The PDK used here is IHP SG13G2 with a modified .lib file: the timing, capacitance and power values were changed, while the .lef, .gds and wire RC files are unchanged. All results below are for the modified .lib, and differ from what the original PDK gives.

File: src/rtl/mc_cpu_pkg.sv
// Shared encodings, FSM states and ALU operations for the multicycle MIPS core.
// Build with ILLEGAL_TRAP_EN defined to halt on unsupported instructions.
package mc_cpu_pkg;

   localparam logic [5:0] OP_RTYPE = 6'h00;
   localparam logic [5:0] OP_J     = 6'h02;
   localparam logic [5:0] OP_BEQ   = 6'h04;
   localparam logic [5:0] OP_ORI   = 6'h0D;
   localparam logic [5:0] OP_LUI   = 6'h0F;
   localparam logic [5:0] OP_LW    = 6'h23;
   localparam logic [5:0] OP_SW    = 6'h2B;

   localparam logic [5:0] FN_SYSCALL = 6'h0C;
   localparam logic [5:0] FN_ADDU    = 6'h21;
   localparam logic [5:0] FN_SUBU    = 6'h23;
   localparam logic [5:0] FN_SLT     = 6'h2A;

   typedef enum logic [2:0] {
      S_FETCH,
      S_DECODE,
      S_EXEC,
      S_MEM,
      S_WB,
      S_HALT
   } state_t;

   typedef enum logic [2:0] {
      ALU_ADD,
      ALU_SUB,
      ALU_SLT,
      ALU_OR,
      ALU_LUI
   } alu_op_t;

   function automatic logic [31:0] alu(
      input alu_op_t     op,
      input logic [31:0] x,
      input logic [31:0] y
   );
      logic [31:0] r;
      r = '0;
      case (op)
         ALU_ADD: r = x + y;
         ALU_SUB: r = x - y;
         ALU_SLT: r = {31'b0, $signed(x) < $signed(y)};
         ALU_OR:  r = x | y;
         ALU_LUI: r = {y[15:0], 16'h0000};
         default: r = '0;
      endcase
      return r;
   endfunction

endpackage

File: src/rtl/mc_cpu_regfile.sv
// GPR file: two async reads, one sync write, sync clear.
// $0 and indices at or above REG_COUNT read as zero and ignore writes.
module mc_cpu_regfile #(
   parameter int REG_COUNT = 32
) (
   input  logic        clk,
   input  logic        rst,
   input  logic [4:0]  raddr1,
   input  logic [4:0]  raddr2,
   output logic [31:0] rdata1,
   output logic [31:0] rdata2,
   input  logic        we,
   input  logic [4:0]  waddr,
   input  logic [31:0] wdata
);

   localparam int AW = $clog2(REG_COUNT);

   logic [31:0] regs [REG_COUNT];

   function automatic logic live(input logic [4:0] a);
      return (a != 5'd0) && (int'(a) < REG_COUNT);
   endfunction

   assign rdata1 = live(raddr1) ? regs[raddr1[AW-1:0]] : '0;
   assign rdata2 = live(raddr2) ? regs[raddr2[AW-1:0]] : '0;

   always_ff @(posedge clk) begin
      if (rst) begin
         for (int i = 0; i < REG_COUNT; i++) regs[i] <= '0;
      end else if (we && live(waddr)) begin
         regs[waddr[AW-1:0]] <= wdata;
      end
   end

endmodule

File: src/rtl/multicycle_cpu.sv
// Multicycle MIPS subset core: FETCH/DECODE/EXEC/MEM/WB/HALT over one memory port.
// ILLEGAL_TRAP_EN: unsupported instructions halt instead of acting as NOPs.
module multicycle_cpu
   import mc_cpu_pkg::*;
#(
   parameter logic [31:0] RESET_PC  = 32'h0000_3000,
   parameter int          REG_COUNT = 32
) (
   input  logic        clk,
   input  logic        rst,
   output logic        mem_req,
   output logic        mem_we,
   output logic [31:0] mem_addr,
   output logic [31:0] mem_wdata,
   input  logic [31:0] mem_rdata,
   input  logic        mem_ready,
   output logic        halted,
   output logic [31:0] pc_dbg
);

`ifdef ILLEGAL_TRAP_EN
   localparam state_t ILL_NX = S_HALT;
`else
   localparam state_t ILL_NX = S_FETCH;
`endif

   state_t      state, state_nx;
   logic [31:0] pc, ir, a, b, imm, res;
   logic [31:0] rd1, rd2, alu_b, alu_y, ea;
   logic [5:0]  opcode, funct;
   logic [4:0]  waddr;
   alu_op_t     alu_op;
   logic        is_sys, is_mem, is_flow, is_wb;

   assign opcode = ir[31:26];
   assign funct  = ir[5:0];
   assign waddr  = (opcode == OP_RTYPE) ? ir[15:11] : ir[20:16];
   assign alu_b  = (opcode == OP_RTYPE) ? b : imm;
   assign alu_y  = alu(alu_op, a, alu_b);
   assign ea     = a + imm;

   mc_cpu_regfile #(.REG_COUNT(REG_COUNT)) u_rf (
      .clk    (clk),
      .rst    (rst),
      .raddr1 (ir[25:21]),
      .raddr2 (ir[20:16]),
      .rdata1 (rd1),
      .rdata2 (rd2),
      .we     (state == S_WB),
      .waddr  (waddr),
      .wdata  (res)
   );

   always_comb begin
      alu_op  = ALU_ADD;
      is_sys  = 1'b0;
      is_mem  = 1'b0;
      is_flow = 1'b0;
      is_wb   = 1'b0;
      case (opcode)
         OP_RTYPE: begin
            case (funct)
               FN_ADDU:    begin alu_op = ALU_ADD; is_wb = 1'b1; end
               FN_SUBU:    begin alu_op = ALU_SUB; is_wb = 1'b1; end
               FN_SLT:     begin alu_op = ALU_SLT; is_wb = 1'b1; end
               FN_SYSCALL: is_sys = 1'b1;
               default:    ;
            endcase
         end
         OP_ORI:       begin alu_op = ALU_OR;  is_wb = 1'b1; end
         OP_LUI:       begin alu_op = ALU_LUI; is_wb = 1'b1; end
         OP_LW, OP_SW: is_mem = 1'b1;
         OP_BEQ, OP_J: is_flow = 1'b1;
         default:      ;
      endcase
   end

   always_comb begin
      state_nx = state;
      case (state)
         S_FETCH:  if (mem_ready) state_nx = S_DECODE;
         S_DECODE: state_nx = S_EXEC;
         S_EXEC: begin
            unique case (1'b1)
               is_sys:  state_nx = S_HALT;
               is_mem:  state_nx = S_MEM;
               is_flow: state_nx = S_FETCH;
               is_wb:   state_nx = S_WB;
               default: state_nx = ILL_NX;
            endcase
         end
         S_MEM: begin
            if (mem_ready) state_nx = (opcode == OP_LW) ? S_WB : S_FETCH;
         end
         S_WB:    state_nx = S_FETCH;
         default: state_nx = S_HALT;
      endcase
   end

   always_ff @(posedge clk) begin
      if (rst) begin
         state <= S_FETCH;
         pc    <= RESET_PC;
         ir    <= '0;
         a     <= '0;
         b     <= '0;
         imm   <= '0;
         res   <= '0;
      end else begin
         state <= state_nx;
         case (state)
            S_FETCH: begin
               if (mem_ready) begin
                  ir <= mem_rdata;
                  pc <= pc + 32'd4;
               end
            end
            S_DECODE: begin
               a   <= rd1;
               b   <= rd2;
               imm <= (opcode == OP_ORI) ? {16'h0000, ir[15:0]}
                                         : {{16{ir[15]}}, ir[15:0]};
            end
            S_EXEC: begin
               res <= alu_y;
               // pc already points past the branch, so the offset adds to it directly
               if (opcode == OP_BEQ && a == b) pc <= pc + {imm[29:0], 2'b00};
               if (opcode == OP_J) pc <= {pc[31:28], ir[25:0], 2'b00};
            end
            S_MEM: if (mem_ready) res <= mem_rdata;
            default: ;
         endcase
      end
   end

   assign mem_req   = !rst && (state == S_FETCH || state == S_MEM);
   assign mem_we    = !rst && (state == S_MEM) && (opcode == OP_SW);
   assign mem_addr  = (state == S_MEM) ? ea : pc;
   assign mem_wdata = b;
   assign halted    = (state == S_HALT);
   assign pc_dbg    = pc;

endmodule

File: config.mk
export PLATFORM = ihp-sg13g2
export DESIGN_NAME = multicycle_cpu
export DESIGN_NICKNAME = d
export VERILOG_FILES = /design/src/rtl/mc_cpu_pkg.sv /design/src/rtl/mc_cpu_regfile.sv /design/src/rtl/multicycle_cpu.sv
export SDC_FILE = /design/constraint.sdc
export NUM_CORES = 2
export LEC_CHECK = 0
export ABC_AREA = 1
export BUFFER_PORTS_ARGS = -buffer_cell sg13g2_buf_1
export CORE_ASPECT_RATIO = 1.4
export CORE_UTILIZATION = 45
export CTS_CLUSTER_SIZE = 6
export DETAILED_ROUTE_END_ITERATION = 10
export LIB_FILES = /design/modified/sg13g2_stdcell_typ_1p20V_25C.lib
export PLACE_DENSITY = 0.73
export SYNTH_ARGS = -nofsm -noshare
export SYNTH_HDL_FRONTEND = slang
export SYNTH_SLANG_ARGS = --single-unit
File: constraint.sdc
create_clock -name clk -period 1.65 [get_ports clk]
set_input_delay 0.33 -clock clk [delete_from_list [all_inputs] [get_ports clk]]
set_output_delay 0.33 -clock clk [all_outputs]
set_load 0.005 [all_outputs]
File: ihp-sg13g2_excerpts/config.mk
# Some lines of ihp-sg13g2/config.mk
# The design's config.mk overrides what is set with ?=.
export DONT_USE_CELLS += \
sg13g2_lgcp_1 \
sg13g2_sighold \
sg13g2_slgcp_1 \
sg13g2_dfrbp_2
export CORE_MARGIN ?= 17.5
export PLACE_DENSITY ?= 0.65
export MIN_ROUTING_LAYER    ?= Metal2
export MAX_ROUTING_LAYER    ?= Metal5
File: ihp-sg13g2_excerpts/tech.lef
# Some lines of ihp-sg13g2/lef/sg13g2_tech.lef
LAYER Metal1
  TYPE ROUTING ;
  DIRECTION HORIZONTAL ;
  PITCH 0.42 ;
  WIDTH 0.16 ;
END Metal1
LAYER Metal2
  TYPE ROUTING ;
  DIRECTION VERTICAL ;
  PITCH 0.48 ;
  WIDTH 0.20 ;
END Metal2
LAYER Metal3
  TYPE ROUTING ;
  DIRECTION HORIZONTAL ;
  PITCH 0.42 ;
  WIDTH 0.20 ;
END Metal3
LAYER Metal4
  TYPE ROUTING ;
  DIRECTION VERTICAL ;
  PITCH 0.48 ;
  WIDTH 0.20 ;
END Metal4
LAYER Metal5
  TYPE ROUTING ;
  DIRECTION HORIZONTAL ;
  PITCH 0.42 ;
  WIDTH 0.20 ;
END Metal5
# Some lines of ihp-sg13g2/lef/sg13g2_stdcell.lef
SITE CoreSite
  CLASS CORE ;
  SIZE 0.48 BY 3.78 ;
END CoreSite
File: ihp-sg13g2_excerpts/setRC.tcl
# Some lines of ihp-sg13g2/setRC.tcl
# kohm/um and pF/um, for estimates until the routed wires are extracted.
set_layer_rc -layer Metal2 -resistance 2.53519E-03 -capacitance 1.69121E-04
set_layer_rc -layer Metal3 -resistance 1.54329E-03 -capacitance 1.82832E-04
set_layer_rc -layer Metal4 -resistance 6.31424E-04 -capacitance 1.66454E-04
set_layer_rc -layer Metal5 -resistance 6.84051E-04 -capacitance 8.57431E-05
set_wire_rc -signal -resistance 2.07259E-03 -capacitance 1.73072E-04
set_wire_rc -clock -resistance 2.48603E-03 -capacitance 1.44812E-04
File: ihp-sg13g2_excerpts/modified/cells.lib
/* Modified .lib (not the original IHP SG13G2 values) */
/* Excerpt of the modified library that the flow read. It holds, for a selection of cell families,
   the type with the most instances after synthesis. Some cells of the worst setup path after
   synthesis are included. Some of that path's arcs have their delay table, with only the index
   points near the path's slews and loads. Of an arc's conditions, only those that set its delay on
   the path are kept. Further tables are examples, with their first few index points only.
   Everything else is left out. */
/* /design/modified/sg13g2_stdcell_typ_1p20V_25C.lib (modified) */
library (sg13g2_stdcell_typ_1p20V_25C) {
  delay_model : table_lookup;
  capacitive_load_unit (1,pf);
  leakage_power_unit : "1pW";
  time_unit : "1ns";
  voltage_unit : "1V";
  nom_voltage : 1.2;
  power_lut_template (POWER_7x7ds1) {
    variable_1 : input_transition_time;
    variable_2 : total_output_net_capacitance;
  }
  lu_table_template (TIMING_DELAY_7x7ds1) {
    variable_1 : input_net_transition;
    variable_2 : total_output_net_capacitance;
  }
  power_lut_template (passive_POWER_7x1ds1) {
    variable_1 : input_transition_time;
  }
  cell (sg13g2_a21oi_1) {
    area : 9.072;
    cell_leakage_power : 83.5682;
    pin (Y) {
      direction : "output";
      function : "!((A1*A2)+B1)";
    }
    pin (A1) {
      direction : "input";
      capacitance : 0.00277281;
      rise_capacitance : 0.00274705;
      fall_capacitance : 0.00279857;
    }
    pin (A2) {
      direction : "input";
      capacitance : 0.00280553;
      rise_capacitance : 0.00284815;
      fall_capacitance : 0.00276291;
    }
    pin (B1) {
      direction : "input";
      capacitance : 0.00264803;
      rise_capacitance : 0.0027129;
      fall_capacitance : 0.00258317;
    }
  }
  cell (sg13g2_a21oi_2) {
    area : 14.5152;
    pin (Y) {
      direction : "output";
      function : "!((A1*A2)+B1)";
      timing () {
        related_pin : "A2";
        timing_sense : negative_unate;
        timing_type : combinational;
        cell_rise (TIMING_DELAY_7x7ds1) {
          index_1 ("0.0186, 0.0966");
          index_2 ("0.001, 0.0468");
          values ( \
            "0.0254977, 0.0928615", \
            "0.0392743, 0.109428" \
          );
        }
      }
    }
    pin (A1) {
      direction : "input";
      capacitance : 0.005348;
      rise_capacitance : 0.00529746;
      fall_capacitance : 0.00539852;
    }
    pin (A2) {
      direction : "input";
      capacitance : 0.00559386;
      rise_capacitance : 0.00567765;
      fall_capacitance : 0.00551006;
    }
    pin (B1) {
      direction : "input";
      capacitance : 0.0051889;
      rise_capacitance : 0.00531912;
      fall_capacitance : 0.00505868;
    }
  }
  cell (sg13g2_and2_1) {
    area : 9.072;
    cell_leakage_power : 101.831;
    pin (X) {
      direction : "output";
      function : "(A*B)";
      timing () {
        related_pin : "A";
        timing_sense : positive_unate;
        timing_type : combinational;
        cell_rise (TIMING_DELAY_7x7ds1) {
          index_1 ("0.0186, 0.0966, 0.174");
          index_2 ("0.001, 0.0234, 0.039");
          values ( \
            "0.0490601, 0.0999607, 0.132301", \
            "0.0728805, 0.124501, 0.156785", \
            "0.0885121, 0.140744, 0.173196" \
          );
        }
      }
    }
    pin (A) {
      direction : "input";
      capacitance : 0.00231373;
      rise_capacitance : 0.00231538;
      fall_capacitance : 0.00231207;
    }
    pin (B) {
      direction : "input";
      capacitance : 0.00230787;
      rise_capacitance : 0.00235644;
      fall_capacitance : 0.00225929;
    }
  }
  cell (sg13g2_buf_1) {
    area : 7.2576;
    cell_leakage_power : 46.3331;
    pin (X) {
      direction : "output";
      function : "A";
    }
    pin (A) {
      direction : "input";
      capacitance : 0.00215022;
      rise_capacitance : 0.00217809;
      fall_capacitance : 0.00212235;
    }
  }
  cell (sg13g2_buf_4) {
    area : 14.5152;
    pin (X) {
      direction : "output";
      function : "A";
      timing () {
        related_pin : "A";
        timing_sense : positive_unate;
        timing_type : combinational;
        cell_fall (TIMING_DELAY_7x7ds1) {
          index_1 ("0.0186, 0.0966, 0.174");
          index_2 ("0.001, 0.0936");
          values ( \
            "0.0330956, 0.0671224", \
            "0.0529179, 0.0874792", \
            "0.0659983, 0.101665" \
          );
        }
      }
    }
    pin (A) {
      direction : "input";
      capacitance : 0.00351704;
      rise_capacitance : 0.00366624;
      fall_capacitance : 0.00336785;
    }
  }
  cell (sg13g2_dfrbpq_1) {
    area : 48.9888;
    cell_leakage_power : 239.943;
    pin (Q) {
      direction : "output";
      function : "IQ";
      timing () {
        related_pin : "CLK";
        timing_sense : non_unate;
        timing_type : rising_edge;
        cell_rise (TIMING_DELAY_7x7ds1) {
          index_1 ("0.0186, 0.0966");
          index_2 ("0.001, 0.0234");
          values ( \
            "0.103166, 0.146227", \
            "0.127963, 0.171403" \
          );
        }
      }
    }
    pin (CLK) {
      direction : "input";
      capacitance : 0.00210496;
      rise_capacitance : 0.00225671;
      fall_capacitance : 0.00192791;
      internal_power () {
        rise_power (passive_POWER_7x1ds1) {
          index_1 ("0.0186, 0.0966, 0.174");
          values ( \
            "0.0145818, 0.0140719, 0.0141067" \
          );
        }
      }
    }
    pin (D) {
      direction : "input";
      capacitance : 0.00107891;
      rise_capacitance : 0.00107124;
      fall_capacitance : 0.00108659;
    }
    pin (RESET_B) {
      direction : "input";
      capacitance : 0.00386586;
      rise_capacitance : 0.00387341;
      fall_capacitance : 0.00385957;
    }
    ff (IQ,IQN) {
      clear : "RESET_B'";
      clocked_on : "CLK";
      next_state : "D";
    }
  }
  cell (sg13g2_inv_1) {
    area : 5.4432;
    cell_leakage_power : 28.3514;
    pin (Y) {
      direction : "output";
      function : "!(A)";
      timing () {
        related_pin : "A";
        timing_sense : negative_unate;
        timing_type : combinational;
        cell_rise (TIMING_DELAY_7x7ds1) {
          index_1 ("0.0186, 0.0966, 0.174");
          index_2 ("0.001, 0.0234, 0.039");
          values ( \
            "0.0193308, 0.0798031, 0.120449", \
            "0.0374434, 0.119736, 0.162001", \
            "0.0464917, 0.151368, 0.198563" \
          );
        }
      }
    }
    pin (A) {
      direction : "input";
      capacitance : 0.00212191;
      rise_capacitance : 0.00216021;
      fall_capacitance : 0.00208363;
    }
  }
  cell (sg13g2_mux2_1) {
    area : 18.144;
    cell_leakage_power : 192.144;
    pin (X) {
      direction : "output";
      function : "(!S*A0)+(S*A1)";
      timing () {
        related_pin : "A0";
        timing_sense : positive_unate;
        timing_type : combinational;
        cell_rise (TIMING_DELAY_7x7ds1) {
          index_1 ("0.0186, 0.0966");
          index_2 ("0.001, 0.0234, 0.039");
          values ( \
            "0.0583219, 0.110455, 0.143224", \
            "0.0845385, 0.136917, 0.169757" \
          );
        }
      }
    }
    pin (A0) {
      direction : "input";
      capacitance : 0.00275274;
      rise_capacitance : 0.00279478;
      fall_capacitance : 0.0027107;
    }
    pin (A1) {
      direction : "input";
      capacitance : 0.00285576;
      rise_capacitance : 0.00289763;
      fall_capacitance : 0.0028139;
    }
    pin (S) {
      direction : "input";
      capacitance : 0.00499981;
      rise_capacitance : 0.00504562;
      fall_capacitance : 0.00495399;
    }
  }
  cell (sg13g2_nand2_1) {
    area : 7.2576;
    cell_leakage_power : 43.8726;
    pin (Y) {
      direction : "output";
      function : "!(A*B)";
      internal_power () {
        related_pin : "B";
        rise_power (POWER_7x7ds1) {
          index_1 ("0.0186, 0.0966");
          index_2 ("0.001, 0.0234, 0.039");
          values ( \
            "0.00182224, 0.00196007, 0.00193701", \
            "0.00167973, 0.0018329, 0.00183776" \
          );
        }
      }
    }
    pin (A) {
      direction : "input";
      capacitance : 0.00274163;
      rise_capacitance : 0.00278126;
      fall_capacitance : 0.00270201;
    }
    pin (B) {
      direction : "input";
      capacitance : 0.00282921;
      rise_capacitance : 0.00294123;
      fall_capacitance : 0.00271719;
    }
  }
  cell (sg13g2_nand2_2) {
    area : 10.8864;
    pin (Y) {
      direction : "output";
      function : "!(A*B)";
      timing () {
        related_pin : "B";
        timing_sense : negative_unate;
        timing_type : combinational;
        cell_fall (TIMING_DELAY_7x7ds1) {
          index_1 ("0.0186, 0.0966");
          index_2 ("0.001, 0.0468");
          values ( \
            "0.0321982, 0.127858", \
            "0.0550613, 0.163347" \
          );
        }
      }
    }
    pin (A) {
      direction : "input";
      capacitance : 0.00531204;
      rise_capacitance : 0.00540001;
      fall_capacitance : 0.00522408;
    }
    pin (B) {
      direction : "input";
      capacitance : 0.00542747;
      rise_capacitance : 0.00565469;
      fall_capacitance : 0.00520025;
    }
  }
  cell (sg13g2_nor2_1) {
    area : 7.2576;
    cell_leakage_power : 63.0219;
    pin (Y) {
      direction : "output";
      function : "!(A+B)";
    }
    pin (A) {
      direction : "input";
      capacitance : 0.0026758;
      rise_capacitance : 0.00265072;
      fall_capacitance : 0.00270088;
    }
    pin (B) {
      direction : "input";
      capacitance : 0.00256877;
      rise_capacitance : 0.00263364;
      fall_capacitance : 0.0025039;
    }
  }
  cell (sg13g2_nor3_2) {
    area : 16.3296;
    pin (Y) {
      direction : "output";
      function : "!(A+B+C)";
      timing () {
        related_pin : "C";
        timing_sense : negative_unate;
        timing_type : combinational;
        cell_rise (TIMING_DELAY_7x7ds1) {
          index_1 ("0.0186, 0.0966, 0.174");
          index_2 ("0.001, 0.0468, 0.078");
          values ( \
            "0.0342604, 0.187609, 0.289162", \
            "0.0514503, 0.209301, 0.311384", \
            "0.0620054, 0.231952, 0.333992" \
          );
        }
      }
    }
    pin (A) {
      direction : "input";
      capacitance : 0.00506853;
      rise_capacitance : 0.00501064;
      fall_capacitance : 0.00512641;
    }
    pin (B) {
      direction : "input";
      capacitance : 0.00506158;
      rise_capacitance : 0.00506013;
      fall_capacitance : 0.00506303;
    }
    pin (C) {
      direction : "input";
      capacitance : 0.00490323;
      rise_capacitance : 0.00505397;
      fall_capacitance : 0.00475248;
    }
  }
  cell (sg13g2_o21ai_1) {
    area : 9.072;
    cell_leakage_power : 51.9224;
    pin (Y) {
      direction : "output";
      function : "!((A1+A2)*B1)";
      timing () {
        related_pin : "A1";
        timing_sense : negative_unate;
        timing_type : combinational;
        cell_rise (TIMING_DELAY_7x7ds1) {
          index_1 ("0.0186, 0.0966");
          index_2 ("0.001, 0.0234");
          values ( \
            "0.0334207, 0.111813", \
            "0.0476741, 0.128016" \
          );
        }
      }
      internal_power () {
        related_pin : "B1";
        rise_power (POWER_7x7ds1) {
          index_1 ("0.0186, 0.0966, 0.174");
          index_2 ("0.001, 0.0234, 0.039");
          values ( \
            "0.00127734, 0.0016647, 0.00165895", \
            "0.00116167, 0.00148667, 0.00151607", \
            "0.0012735, 0.00137757, 0.00148041" \
          );
        }
      }
    }
    pin (A1) {
      direction : "input";
      capacitance : 0.00236009;
      rise_capacitance : 0.00242493;
      fall_capacitance : 0.00229524;
    }
    pin (A2) {
      direction : "input";
      capacitance : 0.00233842;
      rise_capacitance : 0.00246928;
      fall_capacitance : 0.00220756;
    }
    pin (B1) {
      direction : "input";
      capacitance : 0.00224674;
      rise_capacitance : 0.00230973;
      fall_capacitance : 0.00218375;
    }
  }
  cell (sg13g2_or2_1) {
    area : 9.072;
    cell_leakage_power : 41.3622;
    pin (X) {
      direction : "output";
      function : "(A+B)";
      timing () {
        related_pin : "A";
        timing_sense : positive_unate;
        timing_type : combinational;
        cell_rise (TIMING_DELAY_7x7ds1) {
          index_1 ("0.0186, 0.0966");
          index_2 ("0.001, 0.0234");
          values ( \
            "0.0293107, 0.0636173", \
            "0.0486358, 0.0832146" \
          );
        }
      }
    }
    pin (A) {
      direction : "input";
      capacitance : 0.0021725;
      rise_capacitance : 0.00216418;
      fall_capacitance : 0.00218081;
    }
    pin (B) {
      direction : "input";
      capacitance : 0.00202147;
      rise_capacitance : 0.00206708;
      fall_capacitance : 0.00197584;
    }
  }
  cell (sg13g2_tiehi) {
    area : 7.2576;
    cell_leakage_power : 26.1297;
    pin (L_HI) {
      direction : "output";
      function : "1";
    }
  }
  cell (sg13g2_xnor2_1) {
    area : 14.5152;
    cell_leakage_power : 68.1684;
    pin (Y) {
      direction : "output";
      function : "!(A^B)";
      timing () {
        related_pin : "B";
        timing_sense : positive_unate;
        timing_type : combinational;
        when : "A";
        cell_rise (TIMING_DELAY_7x7ds1) {
          index_1 ("0.0186, 0.0966");
          index_2 ("0.001, 0.0234");
          values ( \
            "0.0449275, 0.0890314", \
            "0.0662185, 0.111317" \
          );
        }
      }
    }
    pin (A) {
      direction : "input";
      capacitance : 0.00550935;
      rise_capacitance : 0.00554188;
      fall_capacitance : 0.00547683;
    }
    pin (B) {
      direction : "input";
      capacitance : 0.00498654;
      rise_capacitance : 0.00500742;
      fall_capacitance : 0.00496567;
    }
  }
}
# results with the modified .lib
Cells and area after synthesis, for the excerpt's cell types
Instances and area: o21ai_1 (count 1879, area of all instances 17046.3 um2); nand2_1 (count 1359, area of all instances 9863.1 um2); inv_1 (count 1313, area of all instances 7146.9 um2); dfrbpq_1 (count 1180, area of all instances 57806.8 um2); a21oi_1 (count 1081, area of all instances 9806.8 um2); buf_1 (count 945, area of all instances 6858.4 um2); nor2_1 (count 737, area of all instances 5348.9 um2); xnor2_1 (count 55, area of all instances 798.3 um2); and2_1 (count 37, area of all instances 335.7 um2); buf_4 (count 24, area of all instances 348.4 um2); or2_1 (count 9, area of all instances 81.6 um2); nand2_2 (count 8, area of all instances 87.1 um2); mux2_1 (count 3, area of all instances 54.4 um2); nor3_2 (count 3, area of all instances 49.0 um2); a21oi_2 (count 2, area of all instances 29.0 um2); tiehi (count 1, area of all instances 7.3 um2); other types (24) (count 1059, area of all instances 12914.6 um2); total (count 9695, area of all instances 128582.6 um2).

Slew, load and delay along the worst setup path after synthesis
OpenSTA, ideal clock, no wires.

Kind: register to register. Clock arrival at the launching flip-flop: 0.0000 ns.

Arcs: dfrbpq_1 (arc CLK -> Q, transitions rise -> rise, input transition 0.0000 ns, fanout 2, output load 0.0215 pF, cell delay 0.1365 ns); buf_16 (arc A -> X, transitions rise -> rise, input transition 0.0632 ns, fanout 6, output load 0.0216 pF, cell delay 0.0432 ns); nand2_2 (arc B -> Y, transitions rise -> fall, input transition 0.0114 ns, fanout 3, output load 0.0093 pF, cell delay 0.0473 ns); nor3_2 (arc C -> Y, transitions fall -> rise, input transition 0.0371 ns, fanout 4, output load 0.0132 pF, cell delay 0.0794 ns); nand3_1 (arc A -> Y, transitions rise -> fall, input transition 0.0885 ns, fanout 1, output load 0.0034 pF, cell delay 0.0790 ns); buf_4 (arc A -> X, transitions fall -> fall, input transition 0.0619 ns, fanout 4, output load 0.0124 pF, cell delay 0.0483 ns); nor2_2 (arc B -> Y, transitions fall -> rise, input transition 0.0139 ns, fanout 3, output load 0.0108 pF, cell delay 0.0439 ns); nand2_2 (arc A -> Y, transitions rise -> fall, input transition 0.0458 ns, fanout 3, output load 0.0100 pF, cell delay 0.0539 ns); nor3_2 (arc C -> Y, transitions fall -> rise, input transition 0.0444 ns, fanout 3, output load 0.0105 pF, cell delay 0.0722 ns); nand3_1 (arc A -> Y, transitions rise -> fall, input transition 0.0774 ns, fanout 1, output load 0.0034 pF, cell delay 0.0753 ns); buf_4 (arc A -> X, transitions fall -> fall, input transition 0.0601 ns, fanout 3, output load 0.0102 pF, cell delay 0.0470 ns); nor2_2 (arc B -> Y, transitions fall -> rise, input transition 0.0130 ns, fanout 3, output load 0.0130 pF, cell delay 0.0487 ns); (+6 left out); nor2_2 (arc B -> Y, transitions fall -> rise, input transition 0.0438 ns, fanout 3, output load 0.0108 pF, cell delay 0.0514 ns); nand2_2 (arc A -> Y, transitions rise -> fall, input transition 0.0487 ns, fanout 3, output load 0.0097 pF, cell delay 0.0542 ns); nor2_2 (arc B -> Y, transitions fall -> rise, input transition 0.0443 ns, fanout 3, output load 0.0108 pF, cell delay 0.0515 ns); nand2_2 (arc A -> Y, transitions rise -> fall, input transition 0.0488 ns, fanout 3, output load 0.0097 pF, cell delay 0.0543 ns); nor2_2 (arc B -> Y, transitions fall -> rise, input transition 0.0443 ns, fanout 3, output load 0.0108 pF, cell delay 0.0515 ns); nand2_2 (arc A -> Y, transitions rise -> fall, input transition 0.0488 ns, fanout 3, output load 0.0097 pF, cell delay 0.0543 ns); nor2_2 (arc B -> Y, transitions fall -> rise, input transition 0.0443 ns, fanout 3, output load 0.0108 pF, cell delay 0.0515 ns); nand2_2 (arc A -> Y, transitions rise -> fall, input transition 0.0488 ns, fanout 2, output load 0.0075 pF, cell delay 0.0492 ns); nor2_2 (arc B -> Y, transitions fall -> rise, input transition 0.0385 ns, fanout 2, output load 0.0076 pF, cell delay 0.0426 ns); xnor2_1 (arc B -> Y, transitions rise -> rise, input transition 0.0390 ns, fanout 1, output load 0.0053 pF, cell delay 0.0590 ns); a21oi_2 (arc A1 -> Y, transitions rise -> fall, input transition 0.0506 ns, fanout 1, output load 0.0055 pF, cell delay 0.0288 ns); a21oi_2 (arc A2 -> Y, transitions fall -> rise, input transition 0.0208 ns, fanout 1, output load 0.0011 pF, cell delay 0.0260 ns).

Data arrival time: 1.6962 ns. Data required time: 1.5745 ns. Slack: -0.1217 ns.

# results with the modified .lib
==> flow_summary.ini <==
[run_status]
status = complete, but fails checks
violations = fanout limit, setup timing

[floorplan]
coreArea_um2 = 283100
die_h_um = 667.5
io_pins = 134
num_tap_cells = 0
initial_core_util_pct = 45.42
die_x_um = 486.8
dieArea_um2 = 324900
std_cell_rows = 166

[timing]
skew_ns = 0.02183
maxSlewViolCount = 0
layout_setup_ws_ns = -0.4573
rsz0062_at_grt = true
fanout_violations = 1
final_hold_viol_count = 0
slew_headroom_pct = 79.39
setup_tns_ns = -8.470
fmax_ghz = 0.4745
period_needed_ns = 2.107
worstMarginPinSlew_ns = 0.5167
fin_crit_sh_pct = 127.7
setup_viol = 46

[setup_path]
reg2reg_slack_ns = -0.25
crit_path_top_delay_cell = dfrbpq_2
critPathLaunchType = register
crit_path_end_kind = primary output
worstPathMaxFanout = 3
r2r_cells = 29
crit_type = register to primary output
cpPeakStageDelay_ns = 0.12
cp.arrival_ns = 1.78
cp.required_ns = 1.32
path_common_cell = a21oi_2

[yosys]
synth_comb_area_leader = compound AO/OA/AOI/OAI gates
synth_flop_cell = dfrbpq_1
post-synth-top-count-cell = o21ai_1
synth_compound_area_share_pct = 27.18
ys_top_cells_by_area = dfrbpq_1 (45%), o21ai_1 (13%), nand2_1 (7.7%)
ys_seq_area_share_pct = 44.96
ys_seq_elements = 1180
yosys.area.top_type = dfrbpq_1
synth-xor-area-share_pct = 0.9708
yosys.cell_types.count = 40
netlist_top_cells_count = o21ai_1 (1879), nand2_1 (1359), inv_1 (1313)
muxShareOfSynthArea_pct = 0.04233
yosysTopAreaCellShare_pct = 44.96
syn_area_um2 = 128600
synthSimpleGateAreaFrac_pct = 15.30
netlist_instances = 9695
postSynthAreaPerCell_um2 = 13.26
yosys_warnings = 1

[routing]
wire_per_inst_um = 37.76
drc = 0
viasPerCell = 6.941
dr.pass1.iters = 5
drt-total-wl_um = 454000
drtIter0Drc = 10570
vias = 83440
antenna_left = 0

[grt]
gr-total-overflow = 0
grt_use_total_pct = 17.34
grt_pass1_wl_um = 631400
grt_start_max_net_pins = 17
grt_antenna_before_repair = 0
grt_pass1_vias = 74880

[clocking]
ctsHtreeMaxLevel = 5
cts_root_buf = buf_16
holdBufCountCts = 0
tritoncts = done
cts_buffers = 246
cts.sinks = 1180
cts.path.max_buffers = 4
clk_latency_ns = 0.23
clk_pin_slew_ns = 0.01

[final_layout]
drive_above_1_share_pct = 7.262
nFillCells = 15580
final_nets = 12050
antenna_cells = 0
area_delta_synth_final_pct = 22.16

[power_and_ir_drop]
p_total_uw = 99270
p_per_area_nw_per_um2 = 632.0
vdd_drop_max_mv = 15.91
power.leakage_uw = 4.007

[place]
portBuffers = 131
dp_hpwl_um = 351100
gp_congestion = 0.6348

[run]
maxCapViolations = 0

[min_path]
hold_class = register to register
whs_path_depth = 2
==> cell usage in the layout (no fill, tap or decap), drive strengths merged <==
master  instances
a21o           26
a21oi        1083
a221oi        419
a22oi         153
and2           37
and3            4
and4            1
buf          2125
dfrbpq       1180
inv          1331
mux2            3
nand2        1367
nand2b         36
nand3         140
nand3b         23
nand4          27
nor2          745
nor2b          28
nor3          110
nor4           13
o21ai        1879
or2             9
or3             8
or4             7
tiehi        1180
tielo           2
xnor2          55
xor2           31
==> report_power, final <==
group	internal [uW]	switching, uW
Clock	26600	9440
Sequential	52000	334
Combinational	3410	7480
Total	82000	17300
==> state kept, by name (all words and copies together), names as in the netlist, named ones only <==
| name | cells |
|---|---|
| res | 32 |
| a | 32 |
| ir | 32 |
| u_rf.regs | 992 |
| state | 3 |
| pc_dbg | 30 |
| imm | 17 |
| mem_wdata | 32 |
==> layout make-up <==
class	count	area (um^2)	share of cell area, %
sequential	1180	57820	36.81
clock inverter	5	29.03	0.01848
clock buffer	251	11390	7.248
timing repair buffer	1874	15360	9.779
tie	1182	8578	5.461
multi-input combinational	6204	56580	36.02
inverter	1326	7327	4.664
==> critical path, delay by kind of cell, from the launching register on <==
kind                      cells  cell delay (ns)
AOI/OAI and AO/OA            18             0.73
xor gates and xnor gates      2             0.12
buffers and inverters         6             0.28
DFF                           1             0.12
and+or+nand+nor               7             0.33
==> logic make-up (layout without fill, tap and decap cells) <==
logic type      Yosys count  count (layout)
compound gates         3560            3560
simple gates           2555            2555
buf+inv                2309            3456
flops                  1180            1180
xor+xnor                 86              86
mux                       3               3
other cells               2            1182
==> metrics by stage <==
stage / setup slack [ns] / util [%] / area (um^2) / std cells / hold WS, ns
after floorplan: -0.1042 / - / 137200 / 10880 / 0.1694
after global placement: -0.2051 / 50.76 / 143700 / 11610 / 0.1761
after detailed placement: -0.1783 / 50.76 / 143700 / 11610 / 0.1776
after CTS: -0.5248 / 55.21 / 156300 / 12000 / 0.08996
after global routing: -0.6957 / 55.48 / 157100 / 12020 / 0.1166
final: -0.4573 / 55.48 / 157100 / 12020 / 0.1813
==> worst paths after layout <==
path                                  start                             end
min          u_rf.regs[28][1]$_SDFFCE_PN0P_  u_rf.regs[28][1]$_SDFFCE_PN0P_
min reg2reg  u_rf.regs[28][1]$_SDFFCE_PN0P_  u_rf.regs[28][1]$_SDFFCE_PN0P_
max                       a[1]$_SDFFE_PP0P_                    mem_addr[31]
max reg2reg          pc_dbg[4]$_SDFFE_PP0P_         pc_dbg[31]$_SDFFE_PP0P_
==> per-layer routing <==
layer / vias to the layer above / global-route usage [%] / routed length [um]
Metal5: - / 0.3103 / 5391
Metal4: 533 / 6.555 / 87990
Metal3: 8207 / 24.71 / 178800
Metal2: 37980 / 39.67 / 181800
Metal1: 36720 / - / -
==> what timing repair did <==
item | in CTS | in global routing
setup buffers | 142 | 92
gates resized for setup | 56 | 171
pin swaps | 53 | 109
endpoints found under the setup margin | 39 | 76
No activity file was read; power rests on OpenSTA's default activity.
